$ cat src/rtl/cpu_peripheral_pkg.sv
// cpu_peripheral_pkg
//   Shared types and constants for the CPU peripheral slice: the UART RX
//   state encoding, the bus register map and the STATUS bit positions.
package cpu_peripheral_pkg;

  typedef enum logic [2:0] {
    IDLE   = 3'd0,
    START  = 3'd1,
    DATA   = 3'd2,
    PARITY = 3'd3,
    STOP   = 3'd4
  } rx_state_t;

  localparam logic [1:0] ADDR_RXDATA = 2'd0;
  localparam logic [1:0] ADDR_STATUS = 2'd1;
  localparam logic [1:0] ADDR_LEDS   = 2'd2;
  localparam logic [1:0] ADDR_IE     = 2'd3;

  localparam int ST_RX_READY   = 0;
  localparam int ST_FRAME_ERR  = 1;
  localparam int ST_OVERRUN    = 2;
  localparam int ST_PARITY_ERR = 3;

endpackage

$ cat src/rtl/cpu_peripheral_uart_rx.sv
// uart_rx
//   UART receiver: 2-flop synchronizer on the RX line, RX state machine and
//   LSB-first shift register. Reports each frame with one-cycle pulses.
//   Optional: define UART_PARITY_EN for 8E1 frames (even parity bit after
//   the data bits); otherwise 8N1.
// Ports:
//   clk, rst          clock, synchronous active-high reset
//   rx                asynchronous UART line, idle high
//   data              last good byte, valid with the valid pulse
//   valid             one-cycle pulse: good frame received
//   frame_err         one-cycle pulse: stop bit sampled low
//   parity_err        one-cycle pulse: parity mismatch (0 without UART_PARITY_EN)
//
// state  | meaning
// IDLE   | waiting for a falling edge on the synchronized line
// START  | timing to mid start bit, rejecting glitches
// DATA   | sampling DATA_W bits at mid-bit, LSB first
// PARITY | sampling the even-parity bit (UART_PARITY_EN only)
// STOP   | sampling the stop bit and reporting the frame
module uart_rx
  import cpu_peripheral_pkg::*;
#(
  parameter int CLKS_PER_BIT = 10,
  parameter int DATA_W       = 8
) (
  input  logic              clk,
  input  logic              rst,
  input  logic              rx,
  output logic [DATA_W-1:0] data,
  output logic              valid,
  output logic              frame_err,
  output logic              parity_err
);

  localparam int CNT_W = $clog2(CLKS_PER_BIT);
  localparam int BIT_W = (DATA_W > 1) ? $clog2(DATA_W) : 1;
  localparam logic [CNT_W-1:0] CNT_HALF = CNT_W'(CLKS_PER_BIT / 2);
  localparam logic [CNT_W-1:0] CNT_FULL = CNT_W'(CLKS_PER_BIT - 1);

  rx_state_t         state;
  logic [1:0]        sync_q;
  logic              line;
  logic              line_d;
  logic [CNT_W-1:0]  cnt;
  logic [BIT_W-1:0]  bit_cnt;
  logic [DATA_W-1:0] shift_q;
  logic              par_bad;

  assign line = sync_q[1];

  // Timers are down-counters; each phase acts when cnt reaches zero.
  always_ff @(posedge clk) begin
    if (rst) begin
      sync_q     <= 2'b11;
      line_d     <= 1'b1;
      state      <= IDLE;
      cnt        <= '0;
      bit_cnt    <= '0;
      shift_q    <= '0;
      par_bad    <= 1'b0;
      data       <= '0;
      valid      <= 1'b0;
      frame_err  <= 1'b0;
      parity_err <= 1'b0;
    end else begin
      sync_q     <= {sync_q[0], rx};
      line_d     <= line;
      valid      <= 1'b0;
      frame_err  <= 1'b0;
      parity_err <= 1'b0;
      case (state)
        IDLE: begin
          if (line_d && !line) begin
            state <= START;
            cnt   <= CNT_HALF;
          end
        end
        START: begin
          if (cnt != '0) begin
            cnt <= cnt - CNT_W'(1);
          end else if (!line) begin
            state   <= DATA;
            cnt     <= CNT_FULL;
            bit_cnt <= BIT_W'(DATA_W - 1);
            par_bad <= 1'b0;
          end else begin
            state <= IDLE;
          end
        end
        DATA: begin
          if (cnt != '0) begin
            cnt <= cnt - CNT_W'(1);
          end else begin
            shift_q <= {line, shift_q[DATA_W-1:1]};
            cnt     <= CNT_FULL;
            if (bit_cnt == '0) begin
`ifdef UART_PARITY_EN
              state <= PARITY;
`else
              state <= STOP;
`endif
            end else begin
              bit_cnt <= bit_cnt - BIT_W'(1);
            end
          end
        end
        PARITY: begin
`ifdef UART_PARITY_EN
          if (cnt != '0) begin
            cnt <= cnt - CNT_W'(1);
          end else begin
            // Even parity: data bits plus parity bit must XOR to zero.
            par_bad <= ^{shift_q, line};
            cnt     <= CNT_FULL;
            state   <= STOP;
          end
`else
          state <= IDLE;
`endif
        end
        STOP: begin
          if (cnt != '0) begin
            cnt <= cnt - CNT_W'(1);
          end else begin
            state <= IDLE;
            if (!line) begin
              frame_err <= 1'b1;
            end else if (par_bad) begin
              parity_err <= 1'b1;
            end else begin
              data  <= shift_q;
              valid <= 1'b1;
            end
          end
        end
        default: state <= IDLE;
      endcase
    end
  end

endmodule

$ cat src/rtl/cpu_peripheral.sv
// cpu_peripheral
//   Peripheral subsystem beside the MIPS core: UART receiver, LED register,
//   interrupt line and a 4-entry memory-mapped register port.
//   Optional: UART_PARITY_EN selects 8E1 reception and enables STATUS bit 3.
// Ports:
//   clk, rst     clock, synchronous active-high reset
//   uart_in      UART RX line, idle high
//   bus_addr     register select (RXDATA, STATUS, LEDS, IE)
//   bus_re       read strobe; an RXDATA read clears rx_ready
//   bus_we       write strobe
//   bus_wdata    write data
//   bus_rdata    read data, combinational from bus_addr, zero-extended
//   leds         LED register
//   int0         level interrupt, rx_ready & ie, registered
module cpu_peripheral
  import cpu_peripheral_pkg::*;
#(
  parameter int CLKS_PER_BIT = 10,
  parameter int DATA_W       = 8
) (
  input  logic              clk,
  input  logic              rst,
  input  logic              uart_in,
  input  logic [1:0]        bus_addr,
  input  logic              bus_re,
  input  logic              bus_we,
  input  logic [31:0]       bus_wdata,
  output logic [31:0]       bus_rdata,
  output logic [DATA_W-1:0] leds,
  output logic              int0
);

  logic [DATA_W-1:0] rx_byte;
  logic              rx_valid;
  logic              rx_frame_err;
  logic              rx_parity_err;

  logic [DATA_W-1:0] rx_data;
  logic              rx_ready;
  logic              frame_err;
  logic              overrun;
  logic              parity_err;
  logic              ie;

  logic rd_rxdata;
  logic wr_status;
  logic wr_leds;
  logic wr_ie;
  logic unused_wdata;

  assign rd_rxdata    = bus_re && (bus_addr == ADDR_RXDATA);
  assign wr_status    = bus_we && (bus_addr == ADDR_STATUS);
  assign wr_leds      = bus_we && (bus_addr == ADDR_LEDS);
  assign wr_ie        = bus_we && (bus_addr == ADDR_IE);
  assign unused_wdata = ^bus_wdata[31:DATA_W];

  uart_rx #(
    .CLKS_PER_BIT(CLKS_PER_BIT),
    .DATA_W      (DATA_W)
  ) u_uart_rx (
    .clk       (clk),
    .rst       (rst),
    .rx        (uart_in),
    .data      (rx_byte),
    .valid     (rx_valid),
    .frame_err (rx_frame_err),
    .parity_err(rx_parity_err)
  );

  // Hardware set events take priority over bus clears and LED writes.
  always_ff @(posedge clk) begin
    if (rst) begin
      rx_data    <= '0;
      rx_ready   <= 1'b0;
      frame_err  <= 1'b0;
      overrun    <= 1'b0;
      parity_err <= 1'b0;
      ie         <= 1'b1;
      leds       <= '0;
      int0       <= 1'b0;
    end else begin
      if (rx_valid) begin
        rx_data  <= rx_byte;
        leds     <= rx_byte;
        rx_ready <= 1'b1;
      end else begin
        if (rd_rxdata) rx_ready <= 1'b0;
        if (wr_leds)   leds     <= bus_wdata[DATA_W-1:0];
      end

      if (rx_valid && rx_ready)
        overrun <= 1'b1;
      else if (wr_status && bus_wdata[ST_OVERRUN])
        overrun <= 1'b0;

      if (rx_frame_err)
        frame_err <= 1'b1;
      else if (wr_status && bus_wdata[ST_FRAME_ERR])
        frame_err <= 1'b0;

      if (rx_parity_err)
        parity_err <= 1'b1;
      else if (wr_status && bus_wdata[ST_PARITY_ERR])
        parity_err <= 1'b0;

      if (wr_ie) ie <= bus_wdata[0];

      int0 <= rx_ready & ie;
    end
  end

  always_comb begin
    bus_rdata = 32'h0;
    case (bus_addr)
      ADDR_RXDATA: bus_rdata = {{(32-DATA_W){1'b0}}, rx_data};
      ADDR_STATUS: bus_rdata = {28'h0, parity_err, overrun, frame_err, rx_ready};
      ADDR_LEDS:   bus_rdata = {{(32-DATA_W){1'b0}}, leds};
      ADDR_IE:     bus_rdata = {31'h0, ie};
      default:     bus_rdata = 32'h0;
    endcase
  end

endmodule

$ cat config.mk
export PLATFORM = asap7
export DESIGN_NAME = cpu_peripheral
export DESIGN_NICKNAME = d
export VERILOG_FILES = /design/src/rtl/cpu_peripheral_pkg.sv /design/src/rtl/cpu_peripheral_uart_rx.sv /design/src/rtl/cpu_peripheral.sv
export SDC_FILE = /design/constraint.sdc
export NUM_CORES = 1
export LEC_CHECK = 0
export ABC_AREA = 1
export BUFFER_PORTS_ARGS = -buffer_cell BUFx4_ASAP7_75t_R
export CORE_MARGIN = 3
export CORE_UTILIZATION = 50
export CORNER = BC
export DETAILED_ROUTE_END_ITERATION = 10
export GPL_ROUTABILITY_DRIVEN = 0
export HOLD_SLACK_MARGIN = 12.0
export MAX_ROUTING_LAYER = M5
export PLACE_DENSITY = 0.85
export SLEW_MARGIN = 10
export SYNTH_ARGS = -nofsm -noshare
export SYNTH_HDL_FRONTEND = slang
export SYNTH_HIERARCHICAL = 1
export SYNTH_MINIMUM_KEEP_SIZE = 0
export SYNTH_SLANG_ARGS = --single-unit
$ cat constraint.sdc
# times in ps, capacitances in fF
create_clock -name clk -period 220 [get_ports clk]
set_input_delay 33 -clock clk [delete_from_list [all_inputs] [get_ports clk]]
set_output_delay 33 -clock clk [all_outputs]
set_load 0.5 [all_outputs]
* Word level (Yosys, flattened, before mapping) *
Cells that the tools add are included.
W data, S select, Z words.

storage, ports and cells
  register bits after elaboration = 53
  bits of input ports = 39
  logic and storage cells = 94

cells by class
  add/sub/neg operators = 2
  equality and inequality tests = 15
  mux-type cells = 29
  bitwise operators = 4
  reduce and logical (&&, ||, !) cells = 27

operator list
  kind                   number
  $pmux W32 S4           1
  $mux W3                9
  $mux W4                5
  $mux W8                2
  $pmux W4 S4            1
  $pmux W3 S4            1
  $ne A2 B2 Y1 const B   5
  $reduce_and A5 Y1      2
  $reduce_bool A2 Y1     5
  $logic_and A1 B1 Y1    9
  $mux W1                8
  $reduce_bool A4 Y1     2
  $logic_not A3 Y1       2
  $ne A2 B1 Y1 const B   3
  $pmux W3 S2            1
  $eq A2 B2 Y1 const B   2
  $reduce_and A4 Y1      1
  $reduce_or A4 Y1       1
  $sub A4 B1 Y4 const B  1
  $eq A3 B1 Y1 const B   1
  $eq A3 B2 Y1 const B   1
  $eq A3 B3 Y1 const B   1
  $ne A3 B3 Y1 const B   1
  $not A1 Y1             3
  9 further kinds        9

* Logic depth before layout (Yosys ltp) *
Gate-level depths: netlist (run 1).

  depth after elaboration = 5
  mapped depth = 8
  depth with buffers taken out = 7

* Hierarchy *
Netlist (run 1), hierarchy kept.

by module, submodules not included
  module          instances  cells each  area an instance (um^2)  sequential area each (um^2)
  uart_rx         1          189         24.465                   9.040
  cpu_peripheral  1          185         20.835                   6.415

* Worst setup path after synthesis (run 1) *
OpenSTA, ideal clock, no wires.

  path kind = register -> register
  start = register u_uart_rx.cnt[0]
  end = register u_uart_rx.data[1]
  setup time = 15.0 ps
  data arrival time = 168.4 ps
  data required time = 205.0 ps
  path slack = 36.6 ps
  cell stages (with the launch flop) = 8
  path buffers = 1
  period minus slack after synthesis = 183.4 ps
  cells stage by stage = DFFHQNx1 -> NAND2x2 -> NOR2x2 -> INVx6 -> NOR2x2 -> NAND2x2 -> BUFx6f -> OA21x2

between the ends
  word-level cells in the longest chain between the ends = 3

ends and longest elaborated chain
  what                                RTL line                       RTL
  start, declared                     cpu_peripheral_uart_rx.sv:44   logic [CNT_W-1:0] cnt;
  start signal, assigned              cpu_peripheral_uart_rx.sv:80   cnt <= cnt - CNT_W'(1);
  start signal, assigned              cpu_peripheral_uart_rx.sv:92   cnt <= cnt - CNT_W'(1);
  start signal, assigned              cpu_peripheral_uart_rx.sv:123  cnt <= cnt - CNT_W'(1);
  $reduce_bool A4 Y1                  cpu_peripheral_uart_rx.sv:122  if (cnt != '0) begin
  $not A1 Y1 (no source line)         -
  $reduce_and A3 Y1 (no source line)  -
  end signal, assigned                cpu_peripheral_uart_rx.sv:131  data <= shift_q;
  end, declared                       cpu_peripheral_uart_rx.sv:29   output logic [DATA_W-1:0] data,

Every way passes these cells.
A chain may end at the register's enable or synchronous reset.

* Final worst setup path (run 1) *
  start = register u_uart_rx.state[2]
  end = register u_uart_rx.cnt[2]

between the ends
  word-level cells in the longest chain between the ends = 3

ends and longest elaborated chain
  what                                                         RTL line                      RTL
  start, declared                                              cpu_peripheral_uart_rx.sv:40  rx_state_t state;
  start signal, assigned                                       cpu_peripheral_uart_rx.sv:56  state <= IDLE;
  start signal, assigned                                       cpu_peripheral_uart_rx.sv:74  state <= START;
  start signal, assigned                                       cpu_peripheral_uart_rx.sv:82  state <= DATA;
  $eq A3 B1 Y1, or another cell as far along                   cpu_peripheral_uart_rx.sv:71  case (state)
  $ne A3 B3 Y1 (no source line), or another cell as far along  -
  $reduce_and A4 Y1 (no source line)                           -

Several ways; a longest one is shown, not always the timed one.

==> results of run 1 <==
worst max-delay path, delay by kind of cell (launching register included):
kind | cells | cell delay [ps]
AND/OR/NAND/NOR | 4 | 69
AO/OA/AOI/OAI | 2 | 31
flip-flops | 1 | 65
buffers and inverters | 1 | 23
flip-flops by register name (all words and copies together) (netlist names):
signal	flops
frame_err	1
leds	8
u_uart_rx/data	8
u_uart_rx/valid	1
u_uart_rx/line_d	1
u_uart_rx/frame_err	1
u_uart_rx/cnt	4
rx_ready	1
u_uart_rx/bit_cnt	3
u_uart_rx/sync_q	2
int0	1
u_uart_rx/state	3
u_uart_rx/shift_q	8
ie	1
rx_data	8
parity_err	1
overrun	1
kinds of logic after synthesis:
kind of cell / share of synthesized area
simple gates: 0.255
buf+inv: 0.145
compound gates: 0.243
flops: 0.341
xor+xnor: 0.0106
other cells: 0.00193
fa+ha+maj: 0.00290
Yosys cell counts, types with 2 or more instances:
cell type	count
NAND2x2	6
AOI22x1	3
OA21x2	10
OR2x2	3
NOR2x2	14
NOR2x1	24
BUFx6f	5
DFFHQNx1	53
AND2x2	5
INVx1	62
NAND3x1	3
TIELOx1	2
OA211x2	8
NAND2x1	50
OR3x1	2
BUFx2	30
AND3x1	6
XOR2x2	2
AO22x1	5
OAI21x1	37
AOI21x1	30
INVx2	4
worst paths after layout:
check                                                      end  slack [ps]  cells past startpoint
worst max-delay path             u_uart_rx/cnt[2]$_SDFFE_PP0P_          18                      7
worst min-delay path                    frame_err$_SDFFE_PP0P_          17                      4
worst max register to register   u_uart_rx/cnt[2]$_SDFFE_PP0P_          18                      7
worst min register to register  u_uart_rx/sync_q[1]$_SDFF_PP1_          29                      1
power groups by stage:
stage	clock network (W)	registers, W	logic [W]
2_1_floorplan	0	0.000493	0.000487
5_1_grt	0.000241	0.000501	0.000528
6_report	0.000227	0.000497	0.000502
3_3_place_gp	0	0.000511	0.000495
3_5_place_dp	0	0.000512	0.000501
4_1_cts	0.000230	0.000497	0.000505
metrics by stage:
step                       util  cells
after floorplan               -    397
final                     0.575    475
after CTS                 0.575    475
after global placement    0.560    463
after global routing      0.575    475
after detailed placement  0.560    463
layout make-up:
type                       count  area (um^2)  area share
sequential                    53         15.5       0.310
inverter                      69         3.25      0.0652
timing repair buffer          40         3.89      0.0781
tap                           68         1.98      0.0398
clock inverter                 1       0.0729     0.00146
tie                           25         1.09      0.0219
clock buffer                   7        0.919      0.0184
multi-input combinational    212         23.2       0.465
routing by layer:
metal  vias up  wire length, um
M1        1174                -
M2        1462              343
M3         113              340
M4          35               54
M5           0               26
M6           0                0
M7           -                0
repair_timing:
action                     CTS  global route
hold buffers                 4             0
setup endpoints to repair    0             0
hold endpoints to repair    12             0
setup buffers                0             0
==> key figures, run 1 <==
Worst setup path
  – Worst setup EP type: flip-flop
  – Worst Setup SP: u_uart_rx/state[2]$_SDFFE_PP0P_
  – Reg-to-reg startpoint: u_uart_rx/state[2]$_SDFFE_PP0P_
  – Max stage delay cell, worst path: DFFHQNx1
  – CP required: ~250 ps
  – Startpoint types: flip-flop
  – Worst setup path category: flip-flop to flip-flop
  – CP Max Fanout: 5
  – Crit path arrival time: 234 ps
  – Slowest cell delay on critical path: roughly 65 ps
  – Worst-path cell chain: INVx2, NOR2x1, NAND2x1, OAI21x1, NOR2x1, NAND2x1, AOI21x1

Floorplanning
  – Die Ht: ~16 um
  – Core footprint: roughly 87 um^2
  – Die Width: 15.5 um
  – IO Pins: 80
  – Initial core utilization: 0.522
  – Row Count: 34
  – Die ar.: 241 um^2

Finish
  – Final net count: 445
  – Most frequent cells in the layout: INVx1 (62), DFFHQNx1 (53), NAND2x1 (50)
  – Area grow syn2layout: 10.0%
  – Commonest non-fill, non-tap cell in the layout: INVx1
  – Post-route cell area: around 50 um^2
  – Diode count: 0
  – Fillcell total: 426
  – Share of layout cells above drive strength 1: 0.260

Flow run
  – Max-Cap Viols: 0

STA
  – Peak Freq: just under 5000 MHz
  – Worst clock skew: 4.80 ps
  – Fin. max-slew vios: 0
  – Fin crit period: 202 ps
  – Final hold vios: 0
  – PnR worst setup slack: between 15 and 20 ps
  – # setup viols final: 0
  – Period utilization: 0.918
  – Final setup TNS: 0 ps
  – Max transition margin: 0.780
  – Hold_ws: 17.1 ps
  – RSZ-0062 raised after global routing: false
  – Measured slew at the worst slew-check pin: about 70 ps

Synth
  – Syn Area/Cell: 0.121 um^2
  – Synth area leaders: DFFHQNx1 (34%), NAND2x1 (9.7%), OAI21x1 (9.5%)
  – Cells after synthesis: 374
  – Seq/Total Area, Yosys: 0.341
  – Post-synth top area share: 0.341
  – Synth unique cells: 32
  – Synthesized area: ~45 um^2
  – Area leader, netlist: DFFHQNx1
  – Yosys warns: 33
  – Most used DFF post-synth: DFFHQNx1
  – Async SR Flop Fraction: 0
  – Synthesis-stage register bit count: 53

Global routing
  – Number of global-route vias before repair: around 2500
  – GRT M2 Usage: 0.0939
  – GRT overflow: 0
  – GR Util M4: 0.0156
  – Grt M3 use: 0.0673
  – Pin count of the biggest net entering global routing: 22
  – Global routing's busiest layer: M2
  – Global-route wire length before repair: 1.23 mm
  – Tot GR Track Use: 0.0497

Power and ir drop
  – Power Density: 24600 nW/um^2
  – Leak: 30.7 nW
  – Switch Pwr: ~0.00049 W
  – Logic pwr share: 0.410
  – Max rail drop VDD: 7.15 mV
  – Sequential share of power: 0.405
  – Clock Power Share: 0.185
  – Final Power: approximately 0.0012 W
  – Sw Ratio: 0.397
  – Pint: 0.000739 W

Route
  – DR vias: 2784
  – DR WL/cell: around 1.6 um
  – DR vias/cell: 5.86
  – ANT nets after route: 0
  – Drt initial violations: 50
  – Drt first pass iters: 3
  – DRC errors left: 0
  – Final WL: ~770 um

Hold path
  – Hold crit path type: input port to flip-flop
  – Hold path start: bus_wdata[1]

Clock network
  – Worst-path clk slew: about 36 ps
  – CTS resizes: 0
  – Maximum root-to-sink buffer count: 2
  – Clock sinks: 53
  – Number of buffers created by CTS: 5
  – TritonCTS clock tree: built
  – # H-tree levels: 2
  – Clock root cell: BUFx2
  – Worst skew pair latency: between 40 and 50 ps

Placement
  – Port bufs: 31
  – Pre-CTS WS: 22.9 ps
  – Placed cell area: 48.6 um^2
  – HPWL after DPL: 633 um

Outcome
  – Run status: completed
No activity file was read; power rests on OpenSTA's default activity.
==> run 2: changes to the inputs <==
- CORE_ASPECT_RATIO: default -> 0.7
==> key figures, run 2 (synthesis results as in run 1) <==
Floorplanning
  – Core footprint: 85.7 um^2 (was 86.8 um^2)
  – Row Count: 28 (was 34)
  – Die ar.: 243 um^2 (was 241 um^2)
  – Die Width: 17.4 um (was 15.5 um)
  – IO Pins: 80 (unchanged)
  – Die Ht: 14.0 um (was 15.5 um)
  – Initial core utilization: 0.528 (was 0.522)

Clock network
  – Worst-path clk slew: 22 ps (was 36 ps)
  – Clock sinks: 53 (unchanged)
  – Maximum root-to-sink buffer count: 2 (unchanged)
  – Number of buffers created by CTS: 5 (unchanged)
  – Clock root cell: BUFx4 (was BUFx2)
  – Worst skew pair latency: 43 ps (was 44 ps)
  – Post-CTS Setup Inserts: 0 (unchanged)
  – TritonCTS clock tree: built (unchanged)
  – # H-tree levels: 2 (unchanged)

Route
  – M3 routed WL: 321 um (was 340 um)
  – Routed M2 length: 350 um (was 343 um)
  – Final WL: 792 um (was 765 um)
  – ANT nets after route: 0 (unchanged)
  – DR WL/cell: 1.71 um (was 1.61 um)
  – DRC errors left: 0 (unchanged)
  – Drt first pass iters: 2 (was 3)
  – Routed wl M4: 74 um (was 54 um)
  – DR vias/cell: 6.05 (was 5.86)
  – Drt initial violations: 45 (was 50)
  – DR vias: 2793 (was 2784)

Power and ir drop
  – Power Density: 25100 nW/um^2 (was 24600 nW/um^2)
  – Sw Ratio: 0.389 (was 0.397)
  – Max rail drop VDD: 6.60 mV (was 7.15 mV)
  – Sequential share of power: 0.391 (was 0.405)
  – Logic pwr share: 0.415 (was 0.410)
  – Leak: 30.9 nW (was 30.7 nW)
  – Clock Power Share: 0.194 (was 0.185)
  – Pint: 0.000761 W (was 0.000739 W)
  – Switch Pwr: 0.000485 W (was 0.000487 W)

Finish
  – Register area: 15.5 um^2 (unchanged)
  – Most frequent cells in the layout: INVx1 (62), DFFHQNx1 (53), NAND2x1 (50) (unchanged)
  – Post-route cell area: 49.6 um^2 (was 49.8 um^2)
  – Fillcell total: 421 (was 426)
  – Multi-input logic area: 23.2 um^2 (unchanged)
  – Commonest non-fill, non-tap cell in the layout: INVx1 (unchanged)
  – Share of layout cells above drive strength 1: 0.259 (was 0.260)
  – Fin cells: 462 (was 475)
  – Diode count: 0 (unchanged)
  – Final net count: 445 (unchanged)
  – Area grow syn2layout: 9.56% (was 10.0%)

Hold path
  – Hold crit path type: input port to flip-flop (unchanged)

Flow run
  – Max-Cap Viols: 0 (unchanged)

STA
  – # setup viols final: 0 (unchanged)
  – Max transition margin: 0.784 (was 0.780)
  – Measured slew at the worst slew-check pin: 69.3 ps (was 70.5 ps)
  – Period utilization: 0.909 (was 0.918)
  – Hold_ws: 16.1 ps (was 17.1 ps)
  – Final hold vios: 0 (unchanged)
  – Fin crit period: 200 ps (was 202 ps)
  – Peak Freq: 5000 MHz (was 4950 MHz)
  – Fin. max-slew vios: 0 (unchanged)
  – Worst clock skew: 2.56 ps (was 4.80 ps)
  – Final setup TNS: 0 ps (unchanged)
  – RSZ-0062 raised after global routing: false (unchanged)

Placement
  – HPWL after DPL: 666 um (was 633 um)
  – Placed cell area: 48.3 um^2 (was 48.6 um^2)
  – Placed cells: 451 (was 463)
  – Port bufs: 31 (unchanged)

Global routing
  – GRT overflow: 0 (unchanged)
  – Pin count of the biggest net entering global routing: 18 (was 22)
  – Number of global-route vias before repair: 2608 (was 2460)
  – Global-route wire length before repair: 1.28 mm (was 1.23 mm)
  – Tot GR Track Use: 0.0519 (was 0.0497)

Worst setup path
  – Startpoint types: flip-flop (unchanged)
  – R2R Setup Slk: 20 ps (was 18 ps)
  – Worst setup EP type: flip-flop (unchanged)
  – CP Max Fanout: 5 (unchanged)
  – Worst setup path category: flip-flop to flip-flop (unchanged)
  – Crit path arrival time: 234 ps (about the same)
  – CP required: 254 ps (was 252 ps)

Outcome
  – Run status: completed (unchanged)
-- run 2: cell types whose count changed in the layout (fill, tap and decap cells not counted), sizes merged --
cell / before / now
INV: 70 / 69
-- run 2: final cells by class --
cell class,count,area share
Tie cell,25,0.0220
Multi-Input combinational cell,212,0.467
Inverter,69,0.0655
Clock buffer,7,0.0214
Tap cell,56,0.0329
Sequential cell,53,0.311
Timing Repair Buffer,40,0.0796
-- run 2: power by group through the flow --
stage	clock network, W	logic (W)	registers [W]
floorplan	0	0.000487	0.000493
global route	0.000252	0.000543	0.000491
global placement	0	0.000508	0.000502
detailed placement	0	0.000514	0.000503
finish	0.000241	0.000517	0.000488
CTS	0.000243	0.000518	0.000488
-- run 2: worst max-delay path, cell delays in order, from the launching register on --
cell and delay (ps):
DFFHQNx1 62, INVx2 24, NOR2x1 19, NAND2x1 20
OAI21x1 23, NOR2x1 22, NAND2x1 11, AOI21x1 9
-- run 2: routing by layer --
layer	track usage	share of wire	vias up
M1	-	-	1174
M2	0.0956	0.44	1449
M3	0.0678	0.41	136
M4	0.0149	0.093	34
M5	0.0171	0.057	0
M6	-	0	0
M7	-	0	-
-- run 2: repair_timing --
| item | in CTS | in global routing |
|---|---|---|
| hold endpoints to repair | 8 | 0 |
| resized for setup | 0 | 0 |
| hold buffers | 4 | 0 |
-- run 2: final timing paths --
path,end,cells past startpoint,start
setup reg to reg,u_uart_rx/cnt[2]$_SDFFE_PP0P_,7,u_uart_rx/state[2]$_SDFFE_PP0P_
hold reg to reg,u_uart_rx/sync_q[1]$_SDFF_PP1_,1,u_uart_rx/sync_q[0]$_SDFF_PP1_
hold / removal,overrun$_SDFFE_PP0P_,4,bus_wdata[2]
setup / recovery,u_uart_rx/cnt[2]$_SDFFE_PP0P_,7,u_uart_rx/state[2]$_SDFFE_PP0P_
-- run 2: stage by stage --
stage                     total power [W]  setup WS, ps  utilization
after floorplan                  0.000980          36.6            -
after global routing              0.00129          13.3        0.579
final                             0.00125          20.1        0.579
after CTS                         0.00125          20.7        0.579
after global placement            0.00101          23.6        0.563
after detailed placement          0.00102          22.0        0.563
==> run 3: changes to the inputs <==
- REMOVE_ABC_BUFFERS: default -> 1
==> key figures, run 3 (synthesis results as in run 1) <==
STA
  – RSZ-0062 raised after global routing: false (unchanged)
  – Period utilization: 0.936 (was 0.909)
  – # setup viols final: 0 (unchanged)
  – Final hold vios: 0 (unchanged)
  – Hold_ws: 15.1 ps (was 16.1 ps)
  – Measured slew at the worst slew-check pin: 75.1 ps (was 69.3 ps)
  – Final setup TNS: 0 ps (unchanged)
  – Worst clock skew: 4.01 ps (was 2.56 ps)
  – Peak Freq: 4860 MHz (was 5000 MHz)
  – Max transition margin: 0.765 (was 0.784)
  – Fin crit period: 206 ps (was 200 ps)
  – Fin. max-slew vios: 0 (unchanged)

Worst setup path
  – Slowest cell delay on critical path: 63 ps (was 62 ps)
  – Reg-to-reg startpoint: u_uart_rx/state[2]$_SDFFE_PP0P_ (unchanged)
  – Worst-path cell chain: INVx2, NOR2x1, NAND2x1, OAI21x1, NOR2x1, NAND2x1, AOI21x1 (unchanged)
  – Worst setup EP type: flip-flop (unchanged)
  – Startpoint types: flip-flop (unchanged)
  – R2R Setup Slk: 14 ps (was 20 ps)
  – Crit path arrival time: 241 ps (was 234 ps)
  – Worst setup path category: flip-flop to flip-flop (unchanged)
  – R2r endpoint: u_uart_rx/cnt[1]$_SDFFE_PP0P_ (was u_uart_rx/cnt[2]$_SDFFE_PP0P_)
  – Worst reg-to-reg path cell count: 7 (unchanged)
  – CP required: 255 ps (was 254 ps)
  – Max stage delay cell, worst path: DFFHQNx1 (unchanged)
  – CP Max Fanout: 5 (unchanged)

Power and ir drop
  – Max rail drop VDD: 6.08 mV (was 6.60 mV)
  – Leak: 30.9 nW (about the same)
  – Power Density: 25300 nW/um^2 (was 25100 nW/um^2)

Clock network
  – # H-tree levels: 2 (unchanged)
  – Clock root cell: BUFx4 (unchanged)
  – Maximum root-to-sink buffer count: 2 (unchanged)
  – Number of buffers created by CTS: 5 (unchanged)
  – Worst-path clk slew: 24 ps (was 22 ps)
  – Worst skew pair latency: 46 ps (was 43 ps)
  – Post-CTS Setup Inserts: 0 (unchanged)
  – TritonCTS clock tree: built (unchanged)
  – Clock sinks: 53 (unchanged)

Floorplanning
  – Die Width: 17.4 um (unchanged)
  – Die ar.: 243 um^2 (unchanged)
  – Core footprint: 85.7 um^2 (unchanged)
  – IO Pins: 80 (unchanged)
  – Row Count: 28 (unchanged)
  – Initial core utilization: 0.528 (unchanged)
  – Die Ht: 14.0 um (unchanged)

Route
  – Drt initial violations: 61 (was 45)
  – DRC errors left: 0 (unchanged)
  – Final WL: 816 um (was 792 um)
  – Drt first pass iters: 2 (unchanged)
  – ANT nets after route: 0 (unchanged)
  – DR WL/cell: 1.76 um (was 1.71 um)
  – DR vias/cell: 6.06 (was 6.05)
  – DR vias: 2806 (was 2793)

Hold path
  – Hold crit path type: input port to flip-flop (unchanged)
  – Hold path start: bus_wdata[1] (was bus_wdata[2])
  – Hold endpoint: frame_err$_SDFFE_PP0P_ (was overrun$_SDFFE_PP0P_)
  – Hold Path Cell Cnt: 4 (unchanged)

Finish
  – Register area: 15.5 um^2 (unchanged)
  – Area grow syn2layout: 10.1% (was 9.56%)
  – Final net count: 445 (unchanged)
  – Most frequent cells in the layout: INVx1 (62), DFFHQNx1 (53), NAND2x1 (50) (unchanged)
  – Diode count: 0 (unchanged)
  – Share of layout cells above drive strength 1: 0.260 (was 0.259)
  – Commonest non-fill, non-tap cell in the layout: INVx1 (unchanged)
  – Multi-input logic area: 23.2 um^2 (unchanged)
  – Fillcell total: 404 (was 421)

Global routing
  – Tot GR Track Use: 0.0544 (was 0.0519)
  – Pin count of the biggest net entering global routing: 20 (was 18)
  – GRT overflow: 0 (unchanged)
  – Number of global-route vias before repair: 2627 (was 2608)
  – Global-route wire length before repair: 1.32 mm (was 1.28 mm)

Placement
  – HPWL after DPL: 672 um (was 666 um)
  – Port bufs: 31 (unchanged)

Outcome
  – Run status: completed (unchanged)

Flow run
  – Max-Cap Viols: 0 (unchanged)
[run 3: changes by cell type in the layout (fill, tap and decap cells not counted), sizes merged]
cell	change
BUF	-1
CKINVDC	+1
INV	+1
[run 3: worst max path at each step]
| stage | from | to |
|---|---|---|
| global placement | u_uart_rx/state[2]$_SDFFE_PP0P_ | u_uart_rx/cnt[1]$_SDFFE_PP0P_ |
| floorplan | u_uart_rx/valid$_SDFF_PP0_ | leds[0]$_SDFFE_PP0P_ |
| global route | u_uart_rx/state[2]$_SDFFE_PP0P_ | u_uart_rx/cnt[1]$_SDFFE_PP0P_ |
| CTS | u_uart_rx/state[2]$_SDFFE_PP0P_ | u_uart_rx/cnt[1]$_SDFFE_PP0P_ |
| finish | u_uart_rx/state[2]$_SDFFE_PP0P_ | u_uart_rx/cnt[1]$_SDFFE_PP0P_ |
| detailed placement | u_uart_rx/state[2]$_SDFFE_PP0P_ | u_uart_rx/cnt[1]$_SDFFE_PP0P_ |
[run 3: routing by layer]
metal	wire length (um)	GRT usage
M3	322	0.0678
M6	0	-
M2	375	0.106
M7	0	-
M4	82	0.0153
M5	36	0.0158
[run 3: layout make-up]
type	count	share of cell area
clock buffer	6	0.0190
clock inverter	2	0.00848
inverter	69	0.0652
multi-input combinational	212	0.465
sequential	53	0.310
tap	56	0.0327
tie	25	0.0219
timing repair buffer	40	0.0780
[run 3: stage by stage]
step	setup WS [ps]	instances	util	instance area [um^2]	power [W]
6_report	14.1	463	0.582	49.9	0.00126
5_1_grt	5.00	463	0.582	49.9	0.00130
4_1_cts	16.2	463	0.582	49.9	0.00126
3_5_place_dp	19.3	451	0.562	48.2	0.00102
3_3_place_gp	23.6	451	0.562	48.2	0.00101
2_1_floorplan	15.9	359	-	43.0	0.000943
[run 3: worst max-delay path: cells and delay by family (launching register included)]
family	cells	cell delay (ps)
flops	1	63
simple gates	4	73
compound gates	2	33
buf+inv	1	24
[run 3: timing repair]
action                    CTS  global route
hold buffers                4             0
hold endpoints to repair    8             0
resized for setup           0             0
[run 3: power by group]
part           leakage [nW]  internal, W  switching [W]
sequential             8.57     0.000444      0.0000415
combinational          21.3     0.000188       0.000332
clock                  1.01     0.000124       0.000131
